[src/rtl/multicycle_control_unit.sv]
// Multi-cycle RV32I sequencing control: fetch/decode/execute/memory/writeback FSM
// with a latched instruction register, branch resolution and a sticky trap.
module multicycle_control_unit #(
    parameter int          XLEN           = 32,
    parameter int          TIMEOUT_CYCLES = 255,
    parameter logic [31:0] RESET_IR       = 32'h00000013
) (
    input  logic            clk,
    input  logic            rst_n,
    input  logic [31:0]     imem_rdata,
    input  logic            imem_ready,
    input  logic            dmem_ready,
    input  logic [XLEN-1:0] rs1_data,
    input  logic [XLEN-1:0] rs2_data,
    output logic [31:0]     ir,
    output logic            imem_req,
    output logic            dmem_req,
    output logic            dmem_we,
    output logic [1:0]      alu_a_sel,
    output logic            alu_src,
    output logic [3:0]      alu_ctrl,
    output logic            reg_write,
    output logic [1:0]      wb_sel,
    output logic            pc_write,
    output logic [1:0]      pc_sel,
    output logic            instr_retired,
    output logic            trap,
    output logic [1:0]      trap_cause,
    output logic [2:0]      state
);

    localparam int CW = $clog2(TIMEOUT_CYCLES + 1);
    localparam logic [CW-1:0] TMO_LIMIT = CW'(TIMEOUT_CYCLES);

    localparam logic [6:0] OP_R      = 7'b0110011;
    localparam logic [6:0] OP_I      = 7'b0010011;
    localparam logic [6:0] OP_LOAD   = 7'b0000011;
    localparam logic [6:0] OP_STORE  = 7'b0100011;
    localparam logic [6:0] OP_BRANCH = 7'b1100011;
    localparam logic [6:0] OP_JAL    = 7'b1101111;
    localparam logic [6:0] OP_JALR   = 7'b1100111;
    localparam logic [6:0] OP_LUI    = 7'b0110111;
    localparam logic [6:0] OP_AUIPC  = 7'b0010111;

    typedef enum logic [2:0] {
        S_FETCH  = 3'd0,
        S_DECODE = 3'd1,
        S_EXEC   = 3'd2,
        S_MEM    = 3'd3,
        S_WB     = 3'd4,
        S_TRAP   = 3'd5
    } state_t;

    state_t        cur_state, nxt_state;
    logic [CW-1:0] wait_cnt, wait_nxt;
    logic [1:0]    cause_nxt;
    logic [31:0]   ir_q;
    logic          ir_load;

    logic [6:0] opcode;
    logic [2:0] funct3;
    logic [6:0] funct7;
    logic       rd_nz;
    logic       illegal;
    logic       taken;
    logic [3:0] alu_fn;

    assign opcode = ir_q[6:0];
    assign funct3 = ir_q[14:12];
    assign funct7 = ir_q[31:25];
    assign rd_nz  = (ir_q[11:7] != 5'd0);
    assign ir     = ir_q;
    assign state  = cur_state;

    always_ff @(posedge clk or negedge rst_n) begin
        if (!rst_n) begin
            cur_state  <= S_FETCH;
            ir_q       <= RESET_IR;
            wait_cnt   <= '0;
            trap_cause <= 2'd0;
        end else begin
            cur_state  <= nxt_state;
            wait_cnt   <= wait_nxt;
            trap_cause <= cause_nxt;
            if (ir_load)
                ir_q <= imem_rdata;
        end
    end

    always_comb begin
        illegal = 1'b0;
        case (opcode)
            OP_R:      illegal = (funct7 != 7'b0000000) && (funct7 != 7'b0100000);
            OP_BRANCH: illegal = (funct3 == 3'b010) || (funct3 == 3'b011);
            OP_JALR:   illegal = (funct3 != 3'b000);
            OP_I, OP_LOAD, OP_STORE, OP_JAL, OP_LUI, OP_AUIPC: illegal = 1'b0;
            default:   illegal = 1'b1;
        endcase
    end

    always_comb begin
        taken = 1'b0;
        case (funct3)
            3'b000:  taken = (rs1_data == rs2_data);
            3'b001:  taken = (rs1_data != rs2_data);
            3'b100:  taken = ($signed(rs1_data) <  $signed(rs2_data));
            3'b101:  taken = ($signed(rs1_data) >= $signed(rs2_data));
            3'b110:  taken = (rs1_data <  rs2_data);
            3'b111:  taken = (rs1_data >= rs2_data);
            default: taken = 1'b0;
        endcase
    end

    // SUB exists only for register-register ops; SRA for both R and I shifts.
    always_comb begin
        alu_fn = 4'b0000;
        case (funct3)
            3'b000:  alu_fn = (opcode == OP_R && funct7[5]) ? 4'b0001 : 4'b0000;
            3'b001:  alu_fn = 4'b0111;
            3'b010:  alu_fn = 4'b0101;
            3'b011:  alu_fn = 4'b0110;
            3'b100:  alu_fn = 4'b0100;
            3'b101:  alu_fn = funct7[5] ? 4'b1001 : 4'b1000;
            3'b110:  alu_fn = 4'b0011;
            default: alu_fn = 4'b0010;
        endcase
    end

    always_comb begin
        nxt_state     = cur_state;
        wait_nxt      = '0;
        cause_nxt     = trap_cause;
        ir_load       = 1'b0;
        imem_req      = 1'b0;
        dmem_req      = 1'b0;
        dmem_we       = 1'b0;
        alu_a_sel     = 2'd0;
        alu_src       = 1'b0;
        alu_ctrl      = 4'b0000;
        reg_write     = 1'b0;
        wb_sel        = 2'd0;
        pc_write      = 1'b0;
        pc_sel        = 2'd0;
        instr_retired = 1'b0;
        trap          = 1'b0;

        case (cur_state)
            S_FETCH: begin
                imem_req = rst_n;
                if (imem_ready) begin
                    ir_load   = 1'b1;
                    nxt_state = S_DECODE;
                end else if (wait_cnt == TMO_LIMIT) begin
                    nxt_state = S_TRAP;
                    cause_nxt = 2'd2;
                end else begin
                    wait_nxt = wait_cnt + CW'(1);
                end
            end
            S_DECODE: begin
                if (illegal) begin
                    nxt_state = S_TRAP;
                    cause_nxt = 2'd1;
                end else begin
                    nxt_state = S_EXEC;
                end
            end
            S_EXEC: begin
                case (opcode)
                    OP_R: begin
                        alu_ctrl  = alu_fn;
                        nxt_state = S_WB;
                    end
                    OP_I: begin
                        alu_src   = 1'b1;
                        alu_ctrl  = alu_fn;
                        nxt_state = S_WB;
                    end
                    OP_LUI, OP_AUIPC: begin
                        alu_a_sel = (opcode == OP_LUI) ? 2'd2 : 2'd1;
                        alu_src   = 1'b1;
                        nxt_state = S_WB;
                    end
                    OP_LOAD, OP_STORE: begin
                        alu_src   = 1'b1;
                        nxt_state = S_MEM;
                    end
                    OP_BRANCH: begin
                        pc_write      = 1'b1;
                        pc_sel        = taken ? 2'd1 : 2'd0;
                        instr_retired = 1'b1;
                        nxt_state     = S_FETCH;
                    end
                    OP_JAL, OP_JALR: begin
                        reg_write     = rd_nz;
                        wb_sel        = 2'd2;
                        pc_write      = 1'b1;
                        pc_sel        = (opcode == OP_JAL) ? 2'd1 : 2'd2;
                        instr_retired = 1'b1;
                        nxt_state     = S_FETCH;
                    end
                    default: begin
                        nxt_state = S_TRAP;
                        cause_nxt = 2'd1;
                    end
                endcase
            end
            S_MEM: begin
                dmem_req = 1'b1;
                dmem_we  = (opcode == OP_STORE);
                if (dmem_ready) begin
                    if (opcode == OP_STORE) begin
                        pc_write      = 1'b1;
                        instr_retired = 1'b1;
                        nxt_state     = S_FETCH;
                    end else begin
                        nxt_state = S_WB;
                    end
                end else if (wait_cnt == TMO_LIMIT) begin
                    nxt_state = S_TRAP;
                    cause_nxt = 2'd3;
                end else begin
                    wait_nxt = wait_cnt + CW'(1);
                end
            end
            S_WB: begin
                reg_write     = rd_nz;
                wb_sel        = (opcode == OP_LOAD) ? 2'd1 : 2'd0;
                pc_write      = 1'b1;
                instr_retired = 1'b1;
                nxt_state     = S_FETCH;
            end
            S_TRAP: begin
                trap = 1'b1;
            end
            default: begin
                nxt_state = S_TRAP;
            end
        endcase
    end

endmodule
[config.mk]
export PLATFORM = asap7
export DESIGN_NAME = multicycle_control_unit
export DESIGN_NICKNAME = d
export VERILOG_FILES = /design/src/rtl/multicycle_control_unit.sv
export SDC_FILE = /design/constraint.sdc
export NUM_CORES = 1
export LEC_CHECK = 0
export ABC_AREA = 1
export ABC_CLOCK_PERIOD_IN_PS = 214
export BUFFER_PORTS_ARGS = -buffer_cell BUFx2_ASAP7_75t_R
export CAP_MARGIN = 25
export CORE_MARGIN = 1
export CORE_UTILIZATION = 30
export CORNER = BC
export CTS_BUF_LIST = BUFx8_ASAP7_75t_R BUFx16f_ASAP7_75t_R
export DETAILED_ROUTE_END_ITERATION = 7
export PLACE_DENSITY = 0.52
export SYNTH_ARGS = -nofsm -noshare
export SYNTH_HDL_FRONTEND = slang
export SYNTH_SLANG_ARGS = --single-unit
export TNS_END_PERCENT = 10
[constraint.sdc]
# times in ps, capacitances in fF
create_clock -name clk -period 214 [get_ports clk]
set_clock_uncertainty 5 [all_clocks]
set_input_delay 21.4 -clock clk [delete_from_list [all_inputs] [get_ports clk]]
set_output_delay 21.4 -clock clk [all_outputs]
set_load 1 [all_outputs]
# Yosys cells after proc, flatten, opt, wreduce, memory -nomap -nowiden
# Index checks and enable logic that the tools add are counted.
classes:
  add_sub_neg: 1
  magnitude_cmp: 4
  eq_ne: 31
  muxes: 49
  reduce_logical: 19
ops:
  columns: ["op", "n"]
  rows:
  - ["$ge 32x32->1", 2]
  - ["$lt 32x32->1", 2]
  - ["$eq 32x32->1", 1]
  - ["$ne 32x32->1", 1]
  - ["$pmux 4 s7", 1]
  - ["$mux 2", 12]
  - ["$mux 8", 3]
  - ["$eq 7x6->1 const B", 3]
  - ["$eq 7x7->1 const B", 3]
  - ["$eq 3x3->1 const B", 6]
  - ["$pmux 3 s6", 1]
  - ["$mux 1", 16]
  - ["$pmux 8 s2", 1]
  - ["$mux 3", 5]
  - ["$eq 7x5->1 const B", 2]
  - ["$eq 3x2->1 const B", 4]
  - ["$ne 2x2->1 const B", 6]
  - ["$pmux 3 s3", 1]
  - ["$reduce_or 9->1", 1]
  - ["$add 8x1->8 const B", 1]
  - ["$eq 8x8->1 const B", 1]
  - ["$mux 4", 2]
  - ["$pmux 2 s2", 2]
  - ["$pmux 2 s4", 1]
  - ["other kinds (20)", 26]
word_totals:
  ff_bits: 45
  output_inout_bits: 55
  word_cells: 108

# Depth between registers and ports, before layout
# Gate-level depths: netlist (run 1).
logic_depth:
  ltp_word: 6
  mapped_depth: 13

# Worst setup path after synthesis (run 1)
# OpenSTA, ideal clock, no wires.
synth_path:
  path_kind: "register to register"
  from: "register ir_q[5] (netlist: ir[5])"
  to: "register trap_cause[0]"
  setup_time_ps: 15.3
  t_arrival_ps: 194.8
  setup_slack_ps: -1.1
  stages_incl_launch_ff: 11
  path_buffers: 0
  cell_sequence: "DFFASRHQNx1 -> INVx5 -> AND3x4 -> AND3x4 -> NOR2x2 -> NAND2x2 -> NOR2x2 -> OAI21x1 -> AOI21x1 -> AND2x4 -> OAI21x1"
synth_between:
  elab_chain_len: 5
  word_cells_on_any_way: 15
  classes_between: "eq/ne: 11; mux: 1; reduce/logical: 3"
synth_lines:
  columns: ["element", "line_no", "source"]
  rows:
  - ["from (decl)", "57", "logic [31:0] ir_q;"]
  - ["from (signal assigned)", "86", "ir_q <= imem_rdata;"]
  - ["$eq 7x6->1, or another cell as far along", "92, 169", null]
  - ["$reduce_or 6->1", "92", "case (opcode)"]
  - ["$pmux 1 s4", "92", null]
  - ["$ne 2x2->1 (no line)", null, null]
  - ["$reduce_and 7->1 (no line) *", null, null]
  - ["to (signal assigned)", "84", "trap_cause <= cause_nxt;"]
  - ["to (decl)", "28", "output logic [1:0] trap_cause,"]
# Every way passes the cells marked *; elsewhere a longest branch is shown, timed or not.
# A chain may end at the register's enable or synchronous reset.

# Final worst setup path (run 1)
layout_path:
  from: "register ir_q[6] (netlist: ir[6])"
  to: "output pc_write"
layout_between:
  elab_chain_len: 4
  word_cells_on_any_way: 9
  classes_between: "eq/ne: 4; mux: 4; reduce/logical: 1"
layout_lines:
  columns: ["element", "line_no", "source"]
  rows:
  - ["$eq 7x7->1 / $eq 7x6->1 (equally long branches)", "169, 212", null]
  - ["$reduce_or 3->1 (no line) / $mux 1 (equally long branches)", null, null]
  - ["$mux 1, on equally long branches", "169, 211", null]
  - ["$pmux 1 s3 *", "147", "case (cur_state)"]
  - ["to (decl)", "24", "output logic pc_write,"]
# Marks and branches as above.

==> results.tsv, run 1 <==
metric	value	unit
status	finished, violations left	
violations	negative setup slack	
avgSynthCellArea	0.1166	sq um
grt_start_max_net_pins	35	
grt_pass1_wl	2517	microns
power.density	7611	nW/um^2
nNetsFinal	978	
dr.first_iter.drc_count	90	
ys_seq_area_share	25.31	%
period_share	111.9	%
synth_cells	578	
dieArea	288.6	sq um
seq_area	17.06	sq um
num_vias	5573	
die_w	16.99	microns
synth_top_area_share	25.31	%
reg2reg_depth	12	
final_common_cell	BUFx2	
drc	0	
initial_utilization	30.34	%
rsz0062_at_grt	true	
finalWirelength	1596	microns
r2r_end	trap_cause[1]$_DFFE_PN0P_	
r2r_slack	-9	ps
crit_path_max_fanout	4	
area_growth	38.89	%
async_flop_share	100.0	%
cpMostUsedCell	AND3x4	
ys.flop_type	DFFASRHQNx1	
final_cell_mix	BUFx2 (174), INVx1 (98), BUFx3 (88)	
htree_levels	2	
max_freq	4176	MHz
m4_length	156	microns
worst_ep_arrival_time	213	ps
cp-startpoint	ir[6]$_DFFE_PN0P_	
hpwl	1353	microns
leakage	59.41	nW
setup_viol	13	
period_minus_slack	239.5	ps
crit_end	pc_write	
tns	-169.8	ps
slew_viol_final	0	
crit_type	flip-flop to primary output	
yosysWarnings	1	
cts_tree	built	
cp_cell_sequence	INVx4, AND3x4, AND3x4, AND2x6, OR4x1, BUFx2	
slowest_stage	DFFASRHQNx1	
m2Wirelength	644	microns
synthDistinctLibCells	41	
synth_area	67.40	sq um
n_antenna_cell	0	
viasPerCell	5.635	
place_congestion	0.5573	
yosysTopAreaCell	DFFASRHQNx1	
ios	155	
post_drt_wl_per_cell	1.614	microns
grtUsageTotal	6.733	%
relSlewSlack	77.56	%
hold_viol_final	0	
holdPathStages	3	
maxCapViolCount	0	
core	222.1	sq um
fillers	1252	
synth_area_leaders	DFFASRHQNx1 (25%), NAND2x1 (9.9%), AND3x1 (7.3%), INVx1 (6.4%), OAI21x1 (6.4%)	
clk_latency	38	ps
dr.pass1.iters	3	
overflow	0	
fp-row-count	55	
synth_seq_cells	45	
die_h	16.99	microns
grt_pass1_vias	5558	
clkTransAtPathRegs	14	ps
cts_made_buffers	5	
holdCritPathClass	input pin to flip-flop	
cts_sinks	45	
r2r_start	ir[0]$_DFFE_PN1P_	
critPathLaunchType	flip-flop	
antenna_left	0	
worst_pin_slew	71.80	ps
drive_gt1_share	44.60	%
critPathRequiredTime	188	ps
peakVddDrop	4.141	mV
end_kind	primary output	
crit_path_max_incr_delay	58	ps
hold_slack	0.7640	ps
multi_input_area	44.28	sq um
wl_m3	732	microns
cts_root_buffer	BUFx8	
portBuffers	154	
clk_path_buf_depth	2	
finalWorstSetupSlack	-25.48	ps
synth_stat cells (2+ instances only):
cell	count
AND3x1	56
AND2x2	13
INVx2	8
NAND2x2	13
AO21x1	41
INVx1	99
AOI21x1	31
NAND2x1	76
BUFx3	3
AND4x2	2
OR5x1	2
OA21x2	4
XOR2x2	20
OA211x2	2
NOR2x2	13
BUFx2	11
DFFASRHQNx1	45
NAND3x1	6
AND3x4	3
INVx3	3
OAI21x1	37
NOR2x1	47
NOR3x1	3
XNOR2x2	23
worst max-delay path: cells and delay by family, from the launching register on:
family | cells | cell delay, ps
buf+inv | 2 | 26
flops | 1 | 58
simple gates | 4 | 90
flip-flops by register name, indices dropped and copies added (netlist names):
signal and count:
state 3, trap_cause 2, ir 32, wait_cnt 8
per-stage QoR:
stage          util (%)  cells  area, sq um  power (mW)  setup WS, ps
4_1_cts           42.00    988        93.28      0.7206        -25.43
3_5_place_dp      40.42    953        89.78      0.4816        -11.84
6_report          42.15    989        93.62      0.7126        -25.48
3_3_place_gp      40.42    953        89.78      0.4817        -9.577
2_1_floorplan         -    622        69.33      0.3705        0.1362
5_1_grt           42.15    989        93.62      0.7403        -29.85
cell type report:
type / count / share of cell area (%)
multi-input cells: 404 / 47.30
repair buffers: 264 / 22.05
flip-flops and latches: 45 / 18.22
inverters: 113 / 5.747
well taps: 110 / 3.426
tie cells: 45 / 2.102
clock buffers: 5 / 0.9344
clock inverters: 3 / 0.2180
power by group:
group / switching [mW] / total [mW] / internal, mW
clock network: 0.115 / 0.227 / 0.112
registers: 0 / 0.177 / 0.177
logic: 0.158 / 0.308 / 0.150
what timing repair did:
action	4_1_cts	5_1_grt
pin swaps	8	2
gates cloned	0	0
resized for setup	13	5
endpoints found under the hold margin	34	1
hold buffers	25	1
setup buffers	2	0
setup endpoints to repair	16	16
how the worst min path moves through the flow:
stage,slack [ps],end,startpoint
6_report,0.8,ir[16]$_DFFE_PN0P_,imem_rdata[16]
5_1_grt,0.1,ir[10]$_DFFE_PN0P_,imem_rdata[10]
4_1_cts,0.02,ir[20]$_DFFE_PN0P_,imem_rdata[20]
3_5_place_dp,23,ir[8]$_DFFE_PN0P_,rst_n
3_3_place_gp,23,ir[8]$_DFFE_PN0P_,rst_n
2_1_floorplan,-9,ir[0]$_DFFE_PN1P_,rst_n
cells by family (layout without fill, tap and decap cells):
kind of cell	Yosys count	in the layout	synth area share, %
fa+ha+maj	1	1	0.1947
simple gates	241	241	35.58
compound gates	118	118	18.62
other cells	1	45	0.06489
flops	45	45	25.31
buf+inv	128	385	9.734
xor+xnor	44	44	10.49
routing by layer:
layer  global-route usage (%)  part of all wire [%]  vias to the layer above
M1                          -                     -                     2372
M2                      15.03                    40                     2897
M3                      13.41                    46                      234
M4                      2.777                   9.8                       70
M5                      1.624                   3.9                        0
M6                          0                     0                        0
M7                          0                     0                        -
(Power assumes the default switching activity.)
==> inputs of run 2 (changes only) <==
- ABC_CLOCK_PERIOD_IN_PS: 214 -> 260
- PLACE_DENSITY: 0.52 -> 0.5
- clock period: 214 -> 260 ps (I/O delays scaled with it)
==> run 2 against run 1 <==
Effect of this change:
- the run ends with negative hold slack unresolved
- combinational power decreased by 29%
- largest cell class unchanged
- routed wire length down 2.1%
- sequential power down 18%
- global-route usage is 0.18 points lower
- first-iteration DRC count is 33% lower
- critical path depth is the same
- final cell count decreased by 10%
- clock power fell by 8%
==> results.tsv, run 2 (synthesis results as in run 1) <==
metric	value	unit	change
combPwrFrac	38.1	%	-5.2 points
area_growth	25.61	%	
rsz0062_at_grt	false		
relSlewSlack	74.78	%	-2.8 points
place_congestion	0.5558		-0.27%
fp-row-count	55		unchanged
violations	negative hold slack		
max_freq	3960	MHz	
clk_path_buf_depth	2		unchanged
crit_family	simple AND/OR/NAND/NOR gates		
drc	0		unchanged
placed_area	83.08	sq um	-7.5%
grt_pass1_vias	5324		-4.2%
final_common_cell	BUFx2		
slew_viol_final	0		unchanged
htree_levels	2		unchanged
cts_made_buffers	5		unchanged
dieArea	288.6	sq um	unchanged
clkTransAtPathRegs	14	ps	about the same
tns	0	ps	+169.8 ps
clk_latency	37	ps	about the same
hpwl	1338	microns	-1.1%
holdCritPathClass	input pin to async pin		
crit_type	flip-flop to primary output		
peakVddDrop	3.209	mV	-22%
p_int	0.3631	mW	-17%
status	finished, violations left		
total_power	0.5729	mW	-20%
slowest_stage	DFFASRHQNx1		
finalWirelength	1563	microns	-2.1%
initial_utilization	30.34	%	unchanged
cts_tree	built		
overflow	0		unchanged
grtUsageTotal	6.554	%	-0.18 points
leakage	50.99	nW	-14%
dr.pass1.iters	3		unchanged
hold_viol_final	2		+2
crit_path_max_incr_delay	62	ps	+3 ps
final_area	84.67	sq um	-9.6%
cts_sinks	45		unchanged
worst_pin_slew	80.71	ps	+8.905 ps
power.density	6767	nW/um^2	-11%
post_drt_wl_per_cell	1.760	microns	+9.1%
maxCapViolCount	0		unchanged
critPathLaunchType	flip-flop		
worst_ep_arrival_time	222	ps	+8 ps
die_h	16.99	microns	unchanged
seqPwrFrac	25.4	%	+0.6 points
n_antenna_cell	0		unchanged
p_sw	0.2098	mW	-23%
largest_reg_flops	32		unchanged
dr.first_iter.drc_count	60		-33%
portBuffers	154		unchanged
period_share	97.13	%	
cpMostUsedCell	AND3x4		
hold_slack	-0.7661	ps	-1.530 ps
cts_root_buffer	BUFx8		
grt_start_max_net_pins	34		-2.9%
ios	155		unchanged
antenna_left	0		unchanged
nNetsFinal	877		-10%
swShare	36.62	%	-1.8 points
period_minus_slack	252.5	ps	
end_kind	primary output		
critPathRequiredTime	229	ps	+41 ps
drive_gt1_share	36.50	%	-8.1 points
cp_cell_sequence	INVx5, AND3x4, AND3x4, AND2x6, OR4x1, BUFx2		
pwr-share-clk	36.5	%	+4.6 points
setup_viol	0		-13
path_buf_inv	2		unchanged
die_w	16.99	microns	unchanged
viasPerCell	5.923		+5.1%
final_cell_mix	BUFx2 (155), INVx1 (99), NAND2x1 (76)		
num_vias	5260		-5.6%
grt_pass1_wl	2473	microns	-1.7%
crit_path_max_fanout	6		+2
core	222.1	sq um	unchanged
-- run 2: repair_timing --
item	4_1_cts	5_1_grt
endpoints found under the hold margin	15	0
setup buffers	0	2
resized for setup	0	1
hold buffers	1	0
endpoints found under the setup margin	0	2
-- run 2: power by group through the flow --
stage               registers [mW]  clock network (mW)  logic (mW)
CTS                          0.146               0.215       0.220
global placement             0.149                   0       0.218
detailed placement           0.149                   0       0.219
finish                       0.145               0.209       0.218
global route                 0.145               0.221       0.229
floorplan                    0.149                   0       0.156
-- run 2: cell type report --
type | instances | area [sq um]
Inverter | 113 | 5.351
Clock inverter | 1 | 0.05832
Tap cell | 110 | 3.208
Clock buffer | 7 | 1.225
Fill cell | 1199 | 137.5
Sequential cell | 45 | 17.06
Timing Repair Buffer | 163 | 12.00
Tie cell | 45 | 1.968
Multi-Input combinational cell | 404 | 43.80
-- run 2: per-layer routing --
layer | wire, microns | global-route usage, % | part of all wire (%) | vias to the layer above
M1 | - | - | - | 2171
M2 | 618 | 14.45 | 40 | 2776
M3 | 738 | 13.31 | 47 | 248
M4 | 153 | 2.681 | 9.8 | 65
M5 | 52 | 1.467 | 3.3 | 0
M6 | 0 | 0 | 0 | 0
M7 | 0 | 0 | 0 | -
-- run 2: path summary, 6_finish.rpt --
path,startpoint,to,slack [ps],cells past startpoint
worst max-delay path,ir[5]$_DFFE_PN0P_,instr_retired,7,6
worst min-delay path,rst_n,ir[8]$_DFFE_PN0P_,-0.8,2
worst max register to register,ir[5]$_DFFE_PN0P_,trap_cause[0]$_DFFE_PN0P_,27,10
worst min register to register,trap_cause[0]$_DFFE_PN0P_,trap_cause[0]$_DFFE_PN0P_,34,1
max in group asynchronous,rst_n,ir[4]$_DFFE_PN1P_,165,3
min in group clk,imem_rdata[25],ir[25]$_DFFE_PN0P_,5,3
-- run 2: through the flow --
step                cells  utilization (%)  worst slack [ps]  hold slack (ps)
finish                888            38.12             7.455          -0.7661
global route          888            38.12             1.430           0.5117
CTS                   886            38.01            0.9292            1.492
detailed placement    877            37.40             21.19            29.61
global placement      877            37.40             23.42            29.90
floorplan             622                -             44.92           -4.792
==> inputs of run 3 (changes only) <==
- ABC_CLOCK_PERIOD_IN_PS: 260 -> 210
- PLACE_DENSITY: 0.5 -> 0.52
- clock period: 260 -> 210 ps (I/O delays scaled with it)
==> run 3 against run 2 <==
Effect of this change:
- the run ends with negative setup slack unresolved
- final cell count is 11% higher
- non-clock buffer count rose by 99
- sequential share of layout area shrank 2.0 points
- routed wire length rose by 2.8%
- combinational power up 43%
- register-to-register slack worse by 41 ps
- global-route usage up 0.22 points
- power grew 24%
- cell area is 11% higher
==> results.tsv, run 3 (synthesis results as in run 1) <==
metric	value	unit	change
dieArea	288.6	sq um	unchanged
relSlewSlack	77.85	%	+3.1 points
clk_latency	37	ps	about the same
power.density	7564	nW/um^2	+12%
worst_pin_slew	70.87	ps	-9.841 ps
worst_ep_arrival_time	222	ps	about the same
htree_levels	2		unchanged
final_area	94.08	sq um	+11%
grt_pass1_wl	2542	microns	+2.8%
crit_family	simple AND/OR/NAND/NOR gates		
place_congestion	0.5596		+0.68%
initial_utilization	30.34	%	unchanged
critPathRequiredTime	184	ps	-45 ps
largest_reg_flops	32		unchanged
cts_sinks	45		unchanged
cts_tree	built		
postLayoutCoreUtil	42.36	%	+4.2 points
period_share	118.3	%	
final_cell_mix	BUFx2 (160), INVx1 (101), BUFx3 (98)		
critPathLaunchType	flip-flop		
num_vias	5608		+6.6%
dr.pass1.iters	2		-1
n_antenna_cell	0		unchanged
dr.first_iter.drc_count	90		+50%
status	finished, violations left		
finalWirelength	1606	microns	+2.8%
drc	0		unchanged
end_kind	primary output		
grtUsageTotal	6.776	%	+0.22 points
cts_root_buffer	BUFx8		
slew_viol_final	0		unchanged
final_common_cell	BUFx2		
area_growth	39.59	%	
overflow	0		unchanged
maxCapViolCount	0		unchanged
crit_path_max_fanout	4		-2
placed_area	90.25	sq um	+8.6%
slowest_stage	DFFASRHQNx1		
holdCritPathClass	input pin to flip-flop		
max_freq	4025	MHz	
antenna_left	0		unchanged
fp-row-count	55		unchanged
nNetsFinal	976		+11%
core	222.1	sq um	unchanged
peakVddDrop	3.085	mV	-3.9%
portBuffers	154		unchanged
viasPerCell	5.682		-4.1%
setup_viol	17		+17
path_buf_inv	2		unchanged
tns	-221.2	ps	-221.2 ps
clkTransAtPathRegs	13	ps	about the same
violations	negative setup slack		
post_drt_wl_per_cell	1.627	microns	-7.6%
finalWorstSetupSlack	-38.46	ps	-45.91 ps
crit_type	flip-flop to primary output		
period_minus_slack	248.5	ps	
hold_viol_final	0		-2
ios	155		unchanged
leakage	60.47	nW	+19%
die_h	16.99	microns	unchanged
cp_cell_sequence	NOR2x2, AND3x4, AND3x4, BUFx3, AO21x1, AO22x1, OA211x2, BUFx3		
dp_slack	-13.08	ps	-34.27 ps
hpwl	1367	microns	+2.2%
crit_path_max_incr_delay	48	ps	-13 ps
grt_start_max_net_pins	35		+2.9%
clk_path_buf_depth	2		unchanged
die_w	16.99	microns	unchanged
rsz0062_at_grt	true		
drive_gt1_share	44.47	%	+8.0 points
cts_made_buffers	5		unchanged
grt_pass1_vias	5603		+5.2%
-- run 3: cell count changes in the layout (fill, tap and decap cells not counted), sizes merged --
cell	before	now
INV	114	116
BUF	170	267
-- run 3: report_power, final --
group,switching [mW],internal [mW]
logic,0.161,0.151
registers,0,0.180
clock network,0.108,0.111
-- run 3: layout make-up --
| type | count | area (sq um) |
|---|---|---|
| multi-input cells | 404 | 44.64 |
| fillers | 1243 | 128.0 |
| clock inverters | 3 | 0.1312 |
| clock buffers | 5 | 0.8748 |
| well taps | 110 | 3.208 |
| repair buffers | 262 | 20.82 |
| tie cells | 45 | 1.968 |
| inverters | 113 | 5.380 |
| flip-flops and latches | 45 | 17.06 |
-- run 3: worst register-to-register path, stage by stage (launching register included) --
cell and delay (ps):
DFFASRHQNx1 48, NOR2x2 16, AND3x4 23, AND3x4 18, BUFx3 15, NOR2x2 9
INVx3 6, NOR2x2 11, OAI21x1 10, AOI21x1 17, BUFx3 17, AOI21x1 8
AOI21x1 10
-- run 3: final timing paths --
check                                           from                         to  slack [ps]  cells past startpoint
setup / recovery                   ir[0]$_DFFE_PN1P_                alu_ctrl[0]         -38                      8
hold / removal                         imem_rdata[2]          ir[2]$_DFFE_PN0P_         0.7                      3
setup reg to reg                   ir[0]$_DFFE_PN1P_  trap_cause[1]$_DFFE_PN0P_         -15                     12
hold reg to reg            trap_cause[0]$_DFFE_PN0P_  trap_cause[0]$_DFFE_PN0P_          34                      1
max in group asynchronous                      rst_n          ir[4]$_DFFE_PN1P_         160                      3
min in group asynchronous                      rst_n          ir[8]$_DFFE_PN0P_          11                      3
-- run 3: metrics by stage --
stage	hold slack (ps)	instances	total power, mW
after floorplan	-9.792	622	0.3775
after global placement	22.14	957	0.4912
after detailed placement	22.22	957	0.4912
after CTS	0.02047	985	0.7206
after global routing	0.06414	987	0.7401
final	0.6785	987	0.7117
-- run 3: what timing repair did --
action,4_1_cts,5_1_grt
setup endpoints to repair,18,21
gates resized for setup,24,6
pin swaps,10,4
setup buffers,3,1
hold buffers,17,1
hold endpoints to repair,26,1
-- run 3: per-layer routing --
layer  track usage [%]  wire (microns)  up-vias
M5               1.638              67        0
M7                   0               0        -
M2               14.58             628     2927
M6                   0               0        0
M1                   -               -     2368
M4               3.149             171       69
M3               13.67             738      244
